The PDK used here is IHP SG13G2 with a modified .lib file: the timing, capacitance and power values were changed, while the .lef, .gds and wire RC files are unchanged. All results below are for the modified .lib, and differ from what the original PDK gives.

`src/rtl/row_bias.sv`:
```
// row_bias: per-row one-hot value permutation table.
// After reset the table is shuffled one swap per clock (Fisher-Yates),
// driven by an external pseudo-random word. Once ready, one-hot index
// lookups return the permuted one-hot value one cycle later.
// Build option: define ROW_BIAS_SHUFFLE_EN to build the shuffle; without it
// the table is a fixed identity and ready rises one edge after reset.
module row_bias #(
  parameter int LEN        = 9,
  parameter int RAND_WIDTH = 8
) (
  input  logic                  clock,
  input  logic                  reset,
  input  logic [RAND_WIDTH-1:0] random,
  input  logic                  update,
  input  logic [LEN-1:0]        rqindex,
  output logic [LEN-1:0]        valtotry,
  output logic                  ready
);

  localparam int KW = $clog2(LEN);

  logic [LEN-1:0] bias [LEN];
  logic [LEN-1:0] sel  [LEN];
  logic [LEN-1:0] hit;

`ifdef ROW_BIAS_SHUFFLE_EN
  logic [KW-1:0] k;
  logic [KW-1:0] j;
  logic          last_step;

  // Swap partner: k plus a random offset into the not-yet-fixed tail.
  always_comb begin
    j         = KW'(32'(k) + (32'(random) % (32'(LEN) - 32'(k))));
    last_step = (k == KW'(LEN - 2));
  end

  // Table: identity on reset, one swap of entries k and j per shuffle step.
  // When j equals k both branches collapse to the same entry, so it holds.
  always_ff @(posedge clock or posedge reset) begin
    if (reset) begin
      for (int i = 0; i < LEN; i++) begin
        bias[i] <= LEN'(1) << i;
      end
    end else if (!ready) begin
      for (int i = 0; i < LEN; i++) begin
        if (KW'(i) == k) begin
          bias[i] <= bias[j];
        end else if (KW'(i) == j) begin
          bias[i] <= bias[k];
        end
      end
    end
  end

  // Shuffle counter; the step that fixes position LEN-2 finishes the table.
  always_ff @(posedge clock or posedge reset) begin
    if (reset) begin
      k     <= '0;
      ready <= 1'b0;
    end else if (!ready) begin
      k <= k + KW'(1);
      if (last_step) begin
        ready <= 1'b1;
      end
    end
  end
`else
  logic unused_random;
  assign unused_random = ^random;

  // Fixed identity table when no shuffle is built.
  for (genvar gi = 0; gi < LEN; gi++) begin : g_ident
    assign bias[gi] = LEN'(1) << gi;
  end

  // Ready one edge after reset release.
  always_ff @(posedge clock or posedge reset) begin
    if (reset) begin
      ready <= 1'b0;
    end else begin
      ready <= 1'b1;
    end
  end
`endif

  // Per-entry select: an index bit passes its table entry through.
  for (genvar gi = 0; gi < LEN; gi++) begin : g_sel
    assign sel[gi] = rqindex[gi] ? bias[gi] : '0;
  end

  // OR of selected entries; multi-hot requests merge, zero request gives zero.
  always_comb begin
    hit = '0;
    for (int i = 0; i < LEN; i++) begin
      hit = hit | sel[i];
    end
  end

  // Lookup register: loads only on accepted requests once the table is final.
  always_ff @(posedge clock or posedge reset) begin
    if (reset) begin
      valtotry <= '0;
    end else if (ready && update) begin
      valtotry <= hit;
    end
  end

endmodule

```
`config.mk`:
```
export PLATFORM = ihp-sg13g2
export DESIGN_NAME = row_bias
export DESIGN_NICKNAME = d
export VERILOG_FILES = /design/src/rtl/row_bias.sv
export SDC_FILE = /design/constraint.sdc
export NUM_CORES = 1
export LEC_CHECK = 0
export ABC_AREA = 1
export BUFFER_PORTS_ARGS = -buffer_cell sg13g2_buf_2
export CAP_MARGIN = 0
export CORE_AREA = 18 18 81 84
export CTS_CLUSTER_DIAMETER = 80
export DETAILED_ROUTE_END_ITERATION = 7
export DIE_AREA = 0 0 99 102
export LIB_FILES = /design/modified/sg13g2_stdcell_typ_1p20V_25C.lib
export PLACE_DENSITY = 0.46
export SLEW_MARGIN = 20
export SYNTH_ARGS = -nofsm -noshare
export SYNTH_HDL_FRONTEND = slang
export SYNTH_SLANG_ARGS = --single-unit
```
`constraint.sdc`:
```
create_clock -name clock -period 1.1 [get_ports clock]
set_input_delay 0.11 -clock clock [delete_from_list [all_inputs] [get_ports clock]]
set_output_delay 0.11 -clock clock [all_outputs]
set_load 0.05 [all_outputs]
```
`ihp-sg13g2_excerpts/config.mk`:
```
# From ihp-sg13g2/config.mk (excerpt)
# A value set with ?= is a default, which the design's own settings replace.
export DONT_USE_CELLS += \
sg13g2_lgcp_1 \
sg13g2_sighold \
sg13g2_slgcp_1 \
sg13g2_dfrbp_2
export IO_PLACER_V ?= Metal2
export IO_PLACER_H ?= Metal3
export MIN_ROUTING_LAYER    ?= Metal2
export MAX_ROUTING_LAYER    ?= Metal5
```
`ihp-sg13g2_excerpts/tech.lef`:
```
# From ihp-sg13g2/lef/sg13g2_tech.lef (excerpt)
LAYER Metal2
  TYPE ROUTING ;
  DIRECTION VERTICAL ;
  PITCH 0.48 ;
  WIDTH 0.20 ;
END Metal2
LAYER Metal3
  TYPE ROUTING ;
  DIRECTION HORIZONTAL ;
  PITCH 0.42 ;
  WIDTH 0.20 ;
END Metal3
LAYER Metal4
  TYPE ROUTING ;
  DIRECTION VERTICAL ;
  PITCH 0.48 ;
  WIDTH 0.20 ;
END Metal4
LAYER Metal5
  TYPE ROUTING ;
  DIRECTION HORIZONTAL ;
  PITCH 0.42 ;
  WIDTH 0.20 ;
END Metal5
# From ihp-sg13g2/lef/sg13g2_stdcell.lef (excerpt)
SITE CoreSite
  CLASS CORE ;
  SIZE 0.48 BY 3.78 ;
END CoreSite
```
`ihp-sg13g2_excerpts/setRC.tcl`:
```
# From ihp-sg13g2/setRC.tcl (excerpt)
# Resistance in kohm and capacitance in pF, per um of wire. Final timing uses extracted values instead.
set_layer_rc -layer Metal2 -resistance 2.53519E-03 -capacitance 1.69121E-04
set_layer_rc -layer Metal3 -resistance 1.54329E-03 -capacitance 1.82832E-04
set_layer_rc -layer Metal4 -resistance 6.31424E-04 -capacitance 1.66454E-04
set_layer_rc -layer Metal5 -resistance 6.84051E-04 -capacitance 8.57431E-05
set_wire_rc -signal -resistance 2.07259E-03 -capacitance 1.73072E-04
set_wire_rc -clock -resistance 2.48603E-03 -capacitance 1.44812E-04
```
`ihp-sg13g2_excerpts/modified/cells.lib`:
```
/* modified .lib (not the original values) */
/* Excerpt of the modified library that the flow read. It holds, for a selection of cell families,
   the type with the most instances after synthesis of the first run. It also covers part of the
   worst setup path after synthesis of the first run. Delay tables are given for some arcs of that
   path, cut to the rows and columns near its slews and loads. The other tables are samples, cut to
   their first index points. Other cells, attributes and tables are omitted. */
/* /design/modified/sg13g2_stdcell_typ_1p20V_25C.lib (modified) */
library (sg13g2_stdcell_typ_1p20V_25C) {
  delay_model : table_lookup;
  capacitive_load_unit (1,pf);
  leakage_power_unit : "1pW";
  time_unit : "1ns";
  voltage_unit : "1V";
  input_threshold_pct_fall : 50;
  input_threshold_pct_rise : 50;
  nom_voltage : 1.2;
  output_threshold_pct_fall : 50;
  output_threshold_pct_rise : 50;
  slew_lower_threshold_pct_fall : 20;
  slew_lower_threshold_pct_rise : 20;
  slew_upper_threshold_pct_fall : 80;
  slew_upper_threshold_pct_rise : 80;
  power_lut_template (POWER_7x7ds1) {
    variable_1 : input_transition_time;
    variable_2 : total_output_net_capacitance;
  }
  lu_table_template (TIMING_DELAY_7x7ds1) {
    variable_1 : input_net_transition;
    variable_2 : total_output_net_capacitance;
  }
  power_lut_template (passive_POWER_7x1ds1) {
    variable_1 : input_transition_time;
  }
  cell (sg13g2_a21oi_1) {
    area : 9.072;
    cell_leakage_power : 64.1071;
    pin (Y) {
      direction : "output";
      function : "!((A1*A2)+B1)";
      timing () {
        related_pin : "A1";
        timing_sense : negative_unate;
        timing_type : combinational;
        cell_rise (TIMING_DELAY_7x7ds1) {
          index_1 ("0.0186, 0.0966, 0.174");
          index_2 ("0.001, 0.0234");
          values ( \
            "0.0558231, 0.212657", \
            "0.0864509, 0.251283", \
            "0.103217, 0.283758" \
          );
        }
      }
      internal_power () {
        related_pin : "B1";
        rise_power (POWER_7x7ds1) {
          index_1 ("0.0186, 0.0966, 0.174");
          index_2 ("0.001, 0.0234");
          values ( \
            "0.00335127, 0.00401991", \
            "0.00326244, 0.00364802", \
            "0.00349256, 0.00353362" \
          );
        }
      }
    }
    pin (A1) {
      direction : "input";
      capacitance : 0.00310434;
      rise_capacitance : 0.0030755;
      fall_capacitance : 0.00313318;
    }
    pin (A2) {
      direction : "input";
      capacitance : 0.00314097;
      rise_capacitance : 0.00318869;
      fall_capacitance : 0.00309325;
    }
    pin (B1) {
      direction : "input";
      capacitance : 0.00296464;
      rise_capacitance : 0.00303726;
      fall_capacitance : 0.00289202;
    }
  }
  cell (sg13g2_dfrbpq_1) {
    area : 48.9888;
    cell_leakage_power : 285.889;
    pin (Q) {
      direction : "output";
      function : "IQ";
      timing () {
        related_pin : "CLK";
        timing_sense : non_unate;
        timing_type : rising_edge;
        cell_rise (TIMING_DELAY_7x7ds1) {
          index_1 ("0.0186, 0.0966, 0.174");
          index_2 ("0.039, 0.0648, 0.108");
          values ( \
            "0.264872, 0.336742, 0.456284", \
            "0.303134, 0.374646, 0.494267", \
            "0.328671, 0.400172, 0.519756" \
          );
        }
      }
    }
    pin (CLK) {
      direction : "input";
      capacitance : 0.00271429;
      rise_capacitance : 0.00290996;
      fall_capacitance : 0.002486;
      internal_power () {
        rise_power (passive_POWER_7x1ds1) {
          index_1 ("0.0186, 0.0966, 0.174");
          values ( \
            "0.0129248, 0.0124728, 0.0125037" \
          );
        }
      }
    }
    pin (D) {
      direction : "input";
      capacitance : 0.00139123;
      rise_capacitance : 0.00138134;
      fall_capacitance : 0.00140113;
    }
    pin (RESET_B) {
      direction : "input";
      capacitance : 0.00498493;
      rise_capacitance : 0.00499466;
      fall_capacitance : 0.00497681;
    }
    ff (IQ,IQN) {
      clear : "RESET_B'";
      clocked_on : "CLK";
      next_state : "D";
    }
  }
  cell (sg13g2_inv_1) {
    area : 5.4432;
    cell_leakage_power : 26.4613;
    pin (Y) {
      direction : "output";
      function : "!(A)";
      timing () {
        related_pin : "A";
        timing_sense : negative_unate;
        timing_type : combinational;
        cell_rise (TIMING_DELAY_7x7ds1) {
          index_1 ("0.0186, 0.0966, 0.174");
          index_2 ("0.001, 0.0234, 0.039");
          values ( \
            "0.0238551, 0.0984804, 0.148639", \
            "0.0462067, 0.14776, 0.199917", \
            "0.0573728, 0.186795, 0.245035" \
          );
        }
      }
    }
    pin (A) {
      direction : "input";
      capacitance : 0.0029248;
      rise_capacitance : 0.00297758;
      fall_capacitance : 0.00287202;
    }
  }
  cell (sg13g2_nand2_2) {
    area : 10.8864;
    cell_leakage_power : 125.264;
    pin (Y) {
      direction : "output";
      function : "!(A*B)";
      timing () {
        related_pin : "A";
        timing_sense : negative_unate;
        timing_type : combinational;
        cell_fall (TIMING_DELAY_7x7ds1) {
          index_1 ("0.3294, 0.6408");
          index_2 ("0.001, 0.0468");
          values ( \
            "0.107633, 0.370008", \
            "0.140071, 0.488891" \
          );
        }
      }
    }
    pin (A) {
      direction : "input";
      capacitance : 0.00648628;
      rise_capacitance : 0.0065937;
      fall_capacitance : 0.00637887;
    }
    pin (B) {
      direction : "input";
      capacitance : 0.00662723;
      rise_capacitance : 0.00690468;
      fall_capacitance : 0.00634978;
    }
  }
  cell (sg13g2_nor2_1) {
    area : 7.2576;
    cell_leakage_power : 30.6817;
    pin (Y) {
      direction : "output";
      function : "!(A+B)";
      timing () {
        related_pin : "B";
        timing_sense : negative_unate;
        timing_type : combinational;
        cell_rise (TIMING_DELAY_7x7ds1) {
          index_1 ("0.174, 0.3294, 0.6408");
          index_2 ("0.001, 0.0234, 0.039");
          values ( \
            "0.0819821, 0.274281, 0.380398", \
            "0.101542, 0.342045, 0.459133", \
            "0.127876, 0.443884, 0.588603" \
          );
        }
        cell_fall (TIMING_DELAY_7x7ds1) {
          index_1 ("0.0186, 0.0966");
          index_2 ("0.001, 0.0234");
          values ( \
            "0.0254489, 0.0855391", \
            "0.0501079, 0.138946" \
          );
        }
      }
      internal_power () {
        related_pin : "B";
        rise_power (POWER_7x7ds1) {
          index_1 ("0.0186, 0.0966, 0.174");
          index_2 ("0.001, 0.0234, 0.039");
          values ( \
            "0.00289849, 0.00344062, 0.00344388", \
            "0.00279025, 0.00311195, 0.00315804", \
            "0.0029902, 0.00308325, 0.00310796" \
          );
        }
      }
    }
    pin (A) {
      direction : "input";
      capacitance : 0.00264539;
      rise_capacitance : 0.0026206;
      fall_capacitance : 0.00267019;
    }
    pin (B) {
      direction : "input";
      capacitance : 0.00253958;
      rise_capacitance : 0.00260371;
      fall_capacitance : 0.00247545;
    }
  }
  cell (sg13g2_tiehi) {
    area : 7.2576;
    cell_leakage_power : 29.033;
    pin (L_HI) {
      direction : "output";
      function : "1";
    }
  }
}
```
Results with the modified .lib:
== Cells and area after synthesis of the first run, for the excerpt's cell types ==
{| class="wikitable"
|+ Cells by type
! library cell !! number !! area of all instances (sq um)
|-
| nor2_1 || 18 || 130.6
|-
| dfrbpq_1 || 10 || 489.9
|-
| a21oi_1 || 9 || 81.6
|-
| nand2_2 || 1 || 10.9
|-
| tiehi || 1 || 7.3
|-
| inv_1 || 1 || 5.4
|-
| total || 40 || 725.8
|}

== Worst setup path after synthesis of the first run, arc by arc ==
No wires, ideal clock.

* Kind: reg-to-reg
* Launch clock arrival: 0.0000 ns

{| class="wikitable"
|+ Arcs
! library cell !! timing arc !! transitions !! input slew (ns) !! load capacitance (pF) !! arc delay (ns)
|-
| dfrbpq_1 || CLK -> Q || rise -> rise || 0.0000 || 0.0843 || 0.3816
|-
| nand2_2 || A -> Y || rise -> fall || 0.3471 || 0.0223 || 0.2337
|-
| nor2_1 || B -> Y || fall -> rise || 0.1829 || 0.0026 || 0.0971
|-
| nor2_1 || B -> Y || rise -> fall || 0.0806 || 0.0014 || 0.0465
|}

* Arrival time: 0.7588 ns
* Required time: 0.9772 ns
* Setup slack: 0.2183 ns

Results with the modified .lib:
==> impl_metrics.tcl, run 1 <==
set metrics [dict create \
    status "finished, final reports clean" \
    endpoint_kind "output pin" \
    cpPeakStageDelay_ns 0.26 \
    ios 30 \
    critPathKind "reg2out" \
    gr-total-overflow 0 \
    dieArea_mm2 0.0101 \
    first_pass_iters 3 \
    wl_um 1700 \
    multiInputGateArea_um2 223 \
    clkSinkCount 10 \
    yosysSeqAreaShare_pct 67.5 \
    track_usage_pct 2.60 \
    grt_pass1_vias 411 \
    critical_path_buf_inv_count 2 \
    antenna_found_initial 0 \
    cts_resized 0 \
    worstSetupStartpointType "flip-flop" \
    clkTransAtPathRegs_ns 0.07 \
    clockBufferDepth 2 \
    synth_top_area_share_pct 67.5 \
    vdd_drop_max_v 0.00500 \
    antenna_left 0 \
    via_per_inst 4.86 \
    die-height_um 102 \
    hold_buffers 0 \
    drv_cap 0 \
    synth_area_leader_cell "dfrbpq_1" \
    yosysWarnings 1 \
    fillers 299 \
    synth_seq_cells 10 \
    report.final.slew_viol_count 0 \
    cts_made_buffers 3 \
    htree_levels 1 \
    start_util_pct 18.1 \
    tns_ns 0 \
    crit_chain "buf_1 > buf_2" \
    num-nets-final 91 \
    timing.rr.start "ready$_DFF_PP0_" \
    num_vias 335 \
    fin_skew_ns 0.00321 \
    cts_tree "done" \
    dp_hpwl_um 1370 \
    placedCellCount 66 \
    syn_to_final_growth_pct 35.2 \
    stdcell_area_um2 982 \
    utilization_pct 24.5 \
    synth_area_leaders "dfrbpq_1 68%, nor2_1 18%, a21oi_1 11%" \
    drv_fanout 0 \
    post-route-period-util_pct 91.6 \
    relSlewSlack_pct 91.4 \
    netlist_instances 40 \
    cpLargestDelayFamily "buffers and inverters" \
    syn-num-nets 60 \
    cts_setup_buffers 0 \
    n_antenna_cell 0 \
    layout_common_cells "25 x buf_2, 18 x nor2_1, 10 x dfrbpq_1, 9 x a21oi_1, 4 x buf_1" \
    clock.fmax_ghz 0.992 \
    register_area_um2 490 \
    clock_latency_ns 0.20 \
    cellPowerDensity_mw_per_mm2 964 \
    cellLeakagePower_uw 0.0944 \
    tightest_slew_ns 0.215 \
    finalSetupViolCount 0 \
    drive_gt1_share_pct 37.7 \
    drt_iter0_drc 37 \
    place_area_um2 954 \
    cts_root_buffer "buf_2" \
    worstPathRequired_ns 0.99 \
    portBuffers 21 \
    die_x_um 99 \
    fin_cells 69 \
    final_common_cell "buf_2" \
    cp_slowest_cell "dfrbpq_1" \
    wire_per_inst_um 24.7 \
    critPathLaunch "ready$_DFF_PP0_" \
    grt_max_degree 8 \
    hp-class "in2reg" \
    fin_crit_ns 1.01 \
    ys_types 6 \
    globalplace.congestion 0.476 \
    grt_setup_unrepaired "no" \
    drc 0 \
    syn_avg_cell_area_um2 18.1 \
    tap_cells 0 \
    syn_area_um2 726 \
    grt_pass1_wl_um 2660 \
    cp_max_fo 6 \
    worst_hold_startpoint "rqindex[1]" \
    cp.arrival_ns 0.90 \
    num_rows 17 \
    hold_viol 0 \
    core-area_mm2 0.00401 \
]
-- synth_stat cells --
cell and number:
tiehi 1, inv_1 1, dfrbpq_1 10, a21oi_1 9
nand2_2 1, nor2_1 18
-- per-stage QoR --
stage               hold slack [ns]  total power (uW)  setup WS, ns
CTS                          0.0997               955        0.0632
floorplan                     0.236               735         0.218
finish                        0.109               946        0.0922
detailed placement            0.298               812         0.305
global placement              0.294               812         0.303
global route                 0.0930               985       0.00801
-- worst register-to-register path, stage by stage (launching register included) --
cell and delay (ns):
dfrbpq_1 0.26, buf_1 0.21, a21oi_1 0.11, nor2_1 0.08
-- layout make-up --
| cell class | instances | share of cell area (%) |
|---|---|---|
| Inverter | 1 | 0.555 |
| Clock buffer | 3 | 2.77 |
| Sequential cell | 10 | 49.9 |
| Timing Repair Buffer | 26 | 23.3 |
| Multi-Input combinational cell | 28 | 22.7 |
| Tie cell | 1 | 0.739 |
-- flip-flops by register name, indices dropped and copies added (netlist names) --
signal,cells
ready,1
valtotry,9
-- kinds of logic (layout without fill, tap and decap cells) --
group | count (synthesis) | after routing | synth area share (%)
AND/OR/NAND/NOR | 19 | 19 | 19.5
other | 1 | 1 | 1.00
flip-flops | 10 | 10 | 67.5
buffers and inverters | 1 | 30 | 0.750
AO/OA/AOI/OAI | 9 | 9 | 11.3
-- layer usage --
| layer | wire, um | part of all wire [%] | GRT usage [%] | vias to the layer above |
|---|---|---|---|---|
| Metal5 | 0 | 0 | 0 | - |
| Metal4 | 0 | 0 | 0 | 0 |
| Metal3 | 886 | 52 | 4.79 | 0 |
| Metal2 | 817 | 48 | 5.64 | 141 |
| Metal1 | - | - | - | 194 |
-- where the power goes --
| part | internal [uW] | switching (uW) |
|---|---|---|
| sequential | 612 | 15.3 |
| combinational | 64.0 | 107 |
| clock | 72.6 | 74.2 |
-- final timing paths --
kind                                                 to  slack [ns]  depth (start not counted)
worst min register to register  valtotry[6]$_DFFE_PP0P_        0.32                          2
min in group asynchronous       valtotry[7]$_DFFE_PP0P_        0.30                          2
worst max-delay path                              ready        0.09                          2
worst max register to register  valtotry[0]$_DFFE_PP0P_        0.32                          3
worst min-delay path            valtotry[1]$_DFFE_PP0P_        0.11                          3
max in group asynchronous       valtotry[2]$_DFFE_PP0P_        0.61                          3
Power figures use the tool's default switching activity.
==> run 2: changes to the inputs <==
--- a/config.mk
+++ b/config.mk
@@ -5,7 +5,6 @@
 export SDC_FILE = /design/constraint.sdc
 export NUM_CORES = 1
 export LEC_CHECK = 0
-export ABC_AREA = 1
 export BUFFER_PORTS_ARGS = -buffer_cell sg13g2_buf_2
 export CAP_MARGIN = 0
 export CORE_AREA = 18 18 81 84
@@ -13,7 +12,7 @@
 export DETAILED_ROUTE_END_ITERATION = 7
 export DIE_AREA = 0 0 99 102
 export LIB_FILES = /design/modified/sg13g2_stdcell_typ_1p20V_25C.lib
-export PLACE_DENSITY = 0.46
+export PLACE_DENSITY = 0.45
 export SLEW_MARGIN = 20
 export SYNTH_ARGS = -nofsm -noshare
 export SYNTH_HDL_FRONTEND = slang
Results with the modified .lib:
==> impl_metrics.tcl, run 2 <==
set metrics [dict create \
    status "finished, final reports clean" \
    core-area_mm2 0.00401 \
    report.final.slew_viol_count 0 \
    grt_pass1_vias 287 \
    n_antenna_cell 0 \
    worstPathRequired_ns 1.18 \
    largest_reg_flops 9 \
    synth_top_area_share_pct 69.9 \
    ios 30 \
    clock.fmax_ghz 1.16 \
    finalSetupViolCount 0 \
    seqPwrFrac_pct 65.5 \
    worstSetupStartpointType "flip-flop" \
    min_to "valtotry[8]$_DFFE_PP0P_" \
    critical_path_buf_inv_count 1 \
    ys.flop_type "dfrbpq_1" \
    final_common_cell "buf_2" \
    place_area_um2 891 \
    ff2ff_path_depth 3 \
    grt_pass1_wl_um 2060 \
    synth_area_leaders "dfrbpq_1 70%, mux2_1 23%, buf_8 3.4%" \
    combPwrFrac_pct 19.3 \
    netlist_instances 23 \
    clkTransAtPathRegs_ns 0.07 \
    hp-class "in2reg" \
    cts_root_buffer "buf_2" \
    crit_chain "nand2_2 > buf_1 > mux2_1" \
    p_sw_uw 206 \
    p_clk_share_pct 15.2 \
    syn-num-nets 43 \
    synth_area_leader_cell "dfrbpq_1" \
    cts_tree "done" \
    drt_iter0_drc 5 \
    preCtsSetupSlack_ns 0.228 \
    hold_viol 0 \
    dieArea_mm2 0.0101 \
    dr_wl_metal4_um 0 \
    yosysMostFrequentCell "dfrbpq_1" \
    syn_avg_cell_area_um2 30.5 \
    die-height_um 102 \
    register_area_um2 490 \
    start_util_pct 17.5 \
    synth_seq_cells 10 \
    power_uw 989 \
    num_rows 17 \
    r2r_slack_ns 0.24 \
    fillers 288 \
    ys_top_cells_by_count "10 x dfrbpq_1, 9 x mux2_1" \
    clock_latency_ns 0.20 \
    cpPeakStageDelay_ns 0.22 \
    yosysWarnings 1 \
    gr-total-overflow 0 \
    ys_types 6 \
    synthSimpleGateAreaFrac_pct 1.55 \
    cp_slowest_cell "dfrbpq_1" \
    num-nets-final 71 \
    tap_cells 0 \
    cts_resized 0 \
    tightest_slew_ns 0.158 \
    cts_made_buffers 3 \
    syn_area_um2 700 \
    fin_skew_ns 0.00404 \
    cpLargestDelayFamily "flip-flops" \
    relSlewSlack_pct 93.7 \
    die_x_um 99 \
    fin_crit_ns 0.863 \
    critPathKind "reg2reg" \
    layout_common_cells "25 x buf_2, 10 x dfrbpq_1, 9 x mux2_1, 2 x buf_1" \
    cp_max_fo 4 \
    num_vias 224 \
    wire_per_inst_um 28.4 \
    route.metal3.wl_um 470 \
    hold_buffers 0 \
    stdcell_area_um2 918 \
    vdd_drop_max_v 0.00266 \
    antenna_left 0 \
    clockBufferDepth 2 \
    utilization_pct 22.9 \
    drc 0 \
    muxShareOfSynthArea_pct 23.3 \
    cellPowerDensity_mw_per_mm2 1080 \
    htree_levels 1 \
    grt_max_degree 8 \
    dp_hpwl_um 1170 \
    post-route-period-util_pct 78.4 \
    drv_cap 0 \
    antenna_found_initial 0 \
    regMostFlops "valtotry" \
    cellLeakagePower_uw 0.0986 \
    fin_ws_ns 0.237 \
    grt_setup_unrepaired "no" \
    min_path_cells 2 \
    synth_xor_area_share_pct 0 \
    globalplace.congestion 0.452 \
    clkSinkCount 10 \
    p_int_uw 783 \
    first_pass_iters 2 \
    wl_um 1390 \
    syn_to_final_growth_pct 31.1 \
    r2r-end "valtotry[7]$_DFFE_PP0P_" \
    tns_ns 0 \
    worst_hold_startpoint "rqindex[8]" \
    endpoint_kind "flip-flop" \
    yosysSeqAreaShare_pct 69.9 \
    cp.arrival_ns 0.94 \
    via_per_inst 4.57 \
    timing.rr.start "ready$_DFF_PP0_" \
    synth_compound_area_share_pct 0 \
    multiInputGateArea_um2 174 \
    drive_gt1_share_pct 53.1 \
    metal2_length_um 922 \
    portBuffers 21 \
    synth_comb_area_leader "multiplexers" \
    swShare_pct 20.8 \
    drv_fanout 0 \
    track_usage_pct 2.07 \
    cts_setup_buffers 0 \
    top_regs "valtotry x9, ready x1" \
]
-- run 2: worst max-delay path by stage --
| stage | startpoint | to | slack [ns] | depth (start not counted) |
|---|---|---|---|---|
| after floorplan | ready$_DFF_PP0_ | valtotry[0]$_DFFE_PP0P_ | 0.22 | 3 |
| after global placement | ready$_DFF_PP0_ | valtotry[5]$_DFFE_PP0P_ | 0.24 | 3 |
| after detailed placement | ready$_DFF_PP0_ | valtotry[4]$_DFFE_PP0P_ | 0.23 | 3 |
| after CTS | ready$_DFF_PP0_ | valtotry[7]$_DFFE_PP0P_ | 0.20 | 3 |
| after global routing | ready$_DFF_PP0_ | valtotry[5]$_DFFE_PP0P_ | 0.16 | 3 |
| final | ready$_DFF_PP0_ | valtotry[7]$_DFFE_PP0P_ | 0.24 | 3 |
-- run 2: kinds of logic after synthesis --
logic type / after synthesis
buf+inv: 2
simple gates: 1
other cells: 1
flops: 10
mux: 9
-- run 2: final cells by class --
type	count	share of cell area, %
sequential	10	53.4
inverter	1	0.593
multi-input combinational	10	19.0
timing repair buffer	24	23.3
clock buffer	3	2.96
tie	1	0.791
-- run 2: stage by stage --
stage | hold slack [ns] | std cells
final | 0.134 | 49
after CTS | 0.126 | 49
after global routing | 0.111 | 49
after global placement | 0.336 | 46
after detailed placement | 0.339 | 46
after floorplan | 0.260 | 23
-- run 2: metal layers --
| metal | part of all wire (%) | track usage, % | vias to the layer above |
|---|---|---|---|
| Metal5 | 0 | 0 | - |
| Metal4 | 0 | 0 | 0 |
| Metal3 | 34 | 2.23 | 0 |
| Metal2 | 66 | 6.49 | 87 |
| Metal1 | - | - | 137 |
-- run 2: power groups by stage --
stage	Sequential [uW]	Clock, uW	Combinational (uW)
global route	651	172	200
global placement	658	0	195
finish	648	150	191
floorplan	737	0	43.8
CTS	649	156	195
detailed placement	659	0	194
==> run 3: changes to the inputs <==
--- a/config.mk
+++ b/config.mk
@@ -5,6 +5,7 @@
 export SDC_FILE = /design/constraint.sdc
 export NUM_CORES = 1
 export LEC_CHECK = 0
+export ABC_AREA = 1
 export BUFFER_PORTS_ARGS = -buffer_cell sg13g2_buf_2
 export CAP_MARGIN = 0
 export CORE_AREA = 18 18 81 84
@@ -12,7 +13,7 @@
 export DETAILED_ROUTE_END_ITERATION = 7
 export DIE_AREA = 0 0 99 102
 export LIB_FILES = /design/modified/sg13g2_stdcell_typ_1p20V_25C.lib
-export PLACE_DENSITY = 0.45
+export PLACE_DENSITY = 0.46
 export SLEW_MARGIN = 20
 export SYNTH_ARGS = -nofsm -noshare
 export SYNTH_HDL_FRONTEND = slang
==> constraint.sdc (replaced) <==
create_clock -name clock -period 0.8 [get_ports clock]
set_input_delay 0.08 -clock clock [delete_from_list [all_inputs] [get_ports clock]]
set_output_delay 0.08 -clock clock [all_outputs]
set_load 0.05 [all_outputs]
Results with the modified .lib:
==> impl_metrics.tcl, run 3 (synthesis results as in run 1) <==
set metrics [dict create \
    grt_pass1_wl_um 2840 \
    metal2_length_um 913 \
    endpoint_kind "output pin" \
    via_per_inst 5.13 \
    cpLargestDelayFamily "flip-flops" \
    worstSetupStartpointType "flip-flop" \
    drc 0 \
    finalSetupViolCount 0 \
    ios 30 \
    wire_per_inst_um 25.5 \
    dieArea_mm2 0.0101 \
    num_rows 17 \
    clkSinkCount 10 \
    hp-class "in2reg" \
    first_pass_iters 3 \
    drt_iter0_drc 57 \
    gr-total-overflow 0 \
    drv_fanout 0 \
    n_antenna_cell 0 \
    critPathKind "reg2out" \
    start_util_pct 18.1 \
    multiInputGateArea_um2 223 \
    tns_ns 0 \
    globalplace.congestion 0.455 \
    cpPeakStageDelay_ns 0.25 \
    vdd_drop_max_v 0.00256 \
    cts_resized 0 \
    track_usage_pct 2.67 \
    final_common_cell "buf_2" \
    antenna_left 0 \
    layout_common_cells "25 x buf_2, 18 x nor2_1, 9 x a21oi_1, 9 x dfrbpq_1, 3 x buf_1" \
    portBuffers 21 \
    clock_latency_ns 0.21 \
    grt_pass1_vias 420 \
    drive_gt1_share_pct 40.0 \
    post-route-period-util_pct 92.3 \
    wl_um 1780 \
    cellPowerDensity_mw_per_mm2 1330 \
    fin_skew_ns 0.0131 \
    status "finished, final reports clean" \
    report.final.slew_viol_count 0 \
    tightest_slew_ns 0.139 \
    crit_chain "buf_2" \
    hold_buffers 0 \
    register_area_um2 492 \
    cellLeakagePower_uw 0.0944 \
    tap_cells 0 \
    num-nets-final 91 \
    die_x_um 99 \
    clock.fmax_ghz 1.35 \
    cp_max_fo 8 \
    grt_max_degree 9 \
    relSlewSlack_pct 94.5 \
    core-area_mm2 0.00401 \
    route.metal3.wl_um 866 \
    top_regs "valtotry x9, ready x1" \
    syn_to_final_growth_pct 37.3 \
    dr_wl_metal4_um 2 \
    fin_crit_ns 0.738 \
    regMostFlops "valtotry" \
    cts_tree "done" \
    num_vias 359 \
    cts_setup_buffers 0 \
    antenna_found_initial 0 \
    grt_setup_unrepaired "no" \
    die-height_um 102 \
    cts_root_buffer "buf_2" \
    cp.arrival_ns 0.66 \
    dp_hpwl_um 1440 \
    drv_cap 0 \
    critical_path_buf_inv_count 1 \
    cts_made_buffers 3 \
    clkTransAtPathRegs_ns 0.08 \
    fin_cells 70 \
    hold_viol 0 \
    worstPathRequired_ns 0.72 \
    clockBufferDepth 2 \
    cp_slowest_cell "dfrbpq_2" \
    htree_levels 1 \
    largest_reg_flops 9 \
    placedCellCount 66 \
    fillers 294 \
]
==> run 3: power by group <==
part	total, uW	internal (uW)	switching (uW)
logic	239	90.3	148
registers	863	842	21.2
clock network	222	104	118
total	1320	1040	287
==> run 3: final cells by class <==
cell class              instances  share of cell area (%)
clock inverters                 1                   0.546
clock buffers                   3                    2.73
tie cells                       1                   0.729
multi-input cells              28                    22.4
flip-flops and latches         10                    49.4
inverters                       1                   0.546
repair buffers                 26                    23.7
==> run 3: path summary, 6_finish.rpt <==
kind | from | endpoint | slack (ns) | cells past startpoint
hold / removal | rqindex[1] | valtotry[1]$_DFFE_PP0P_ | 0.06 | 3
min in group asynchronous | reset | valtotry[5]$_DFFE_PP0P_ | 0.14 | 2
setup reg to reg | ready$_DFF_PP0_ | valtotry[0]$_DFFE_PP0P_ | 0.07 | 4
max in group asynchronous | reset | valtotry[4]$_DFFE_PP0P_ | 0.44 | 3
hold reg to reg | valtotry[6]$_DFFE_PP0P_ | valtotry[6]$_DFFE_PP0P_ | 0.32 | 2
setup / recovery | ready$_DFF_PP0_ | ready | 0.06 | 1
==> run 3: metrics by stage <==
stage | setup slack (ns) | cell area, um^2 | total power (uW) | hold WS, ns | utilization [%]
after detailed placement | 0.0758 | 963 | 1120 | 0.289 | 24.0
final | 0.0618 | 996 | 1320 | 0.0599 | 24.8
after floorplan | 0.0788 | 728 | 1010 | 0.206 | -
after global routing | 0.00441 | 996 | 1380 | 0.0622 | 24.8
after CTS | 0.0420 | 996 | 1340 | 0.0551 | 24.8
after global placement | 0.0743 | 963 | 1120 | 0.285 | 24.0
==> run 3: worst register-to-register path: stages, from the launching register on <==
cell	delay, ns
dfrbpq_2	0.25
nand2_2	0.09
buf_1	0.15
nor2_1	0.08
nor2_1	0.05
==> run 3: per-layer routing <==
metal   GRT usage [%]  up-vias  share of wire [%]
Metal2           6.44      161                 51
Metal3           4.42        2                 49
Metal5              0        -                  0
Metal1              -      196                  -
Metal4              0        0               0.11
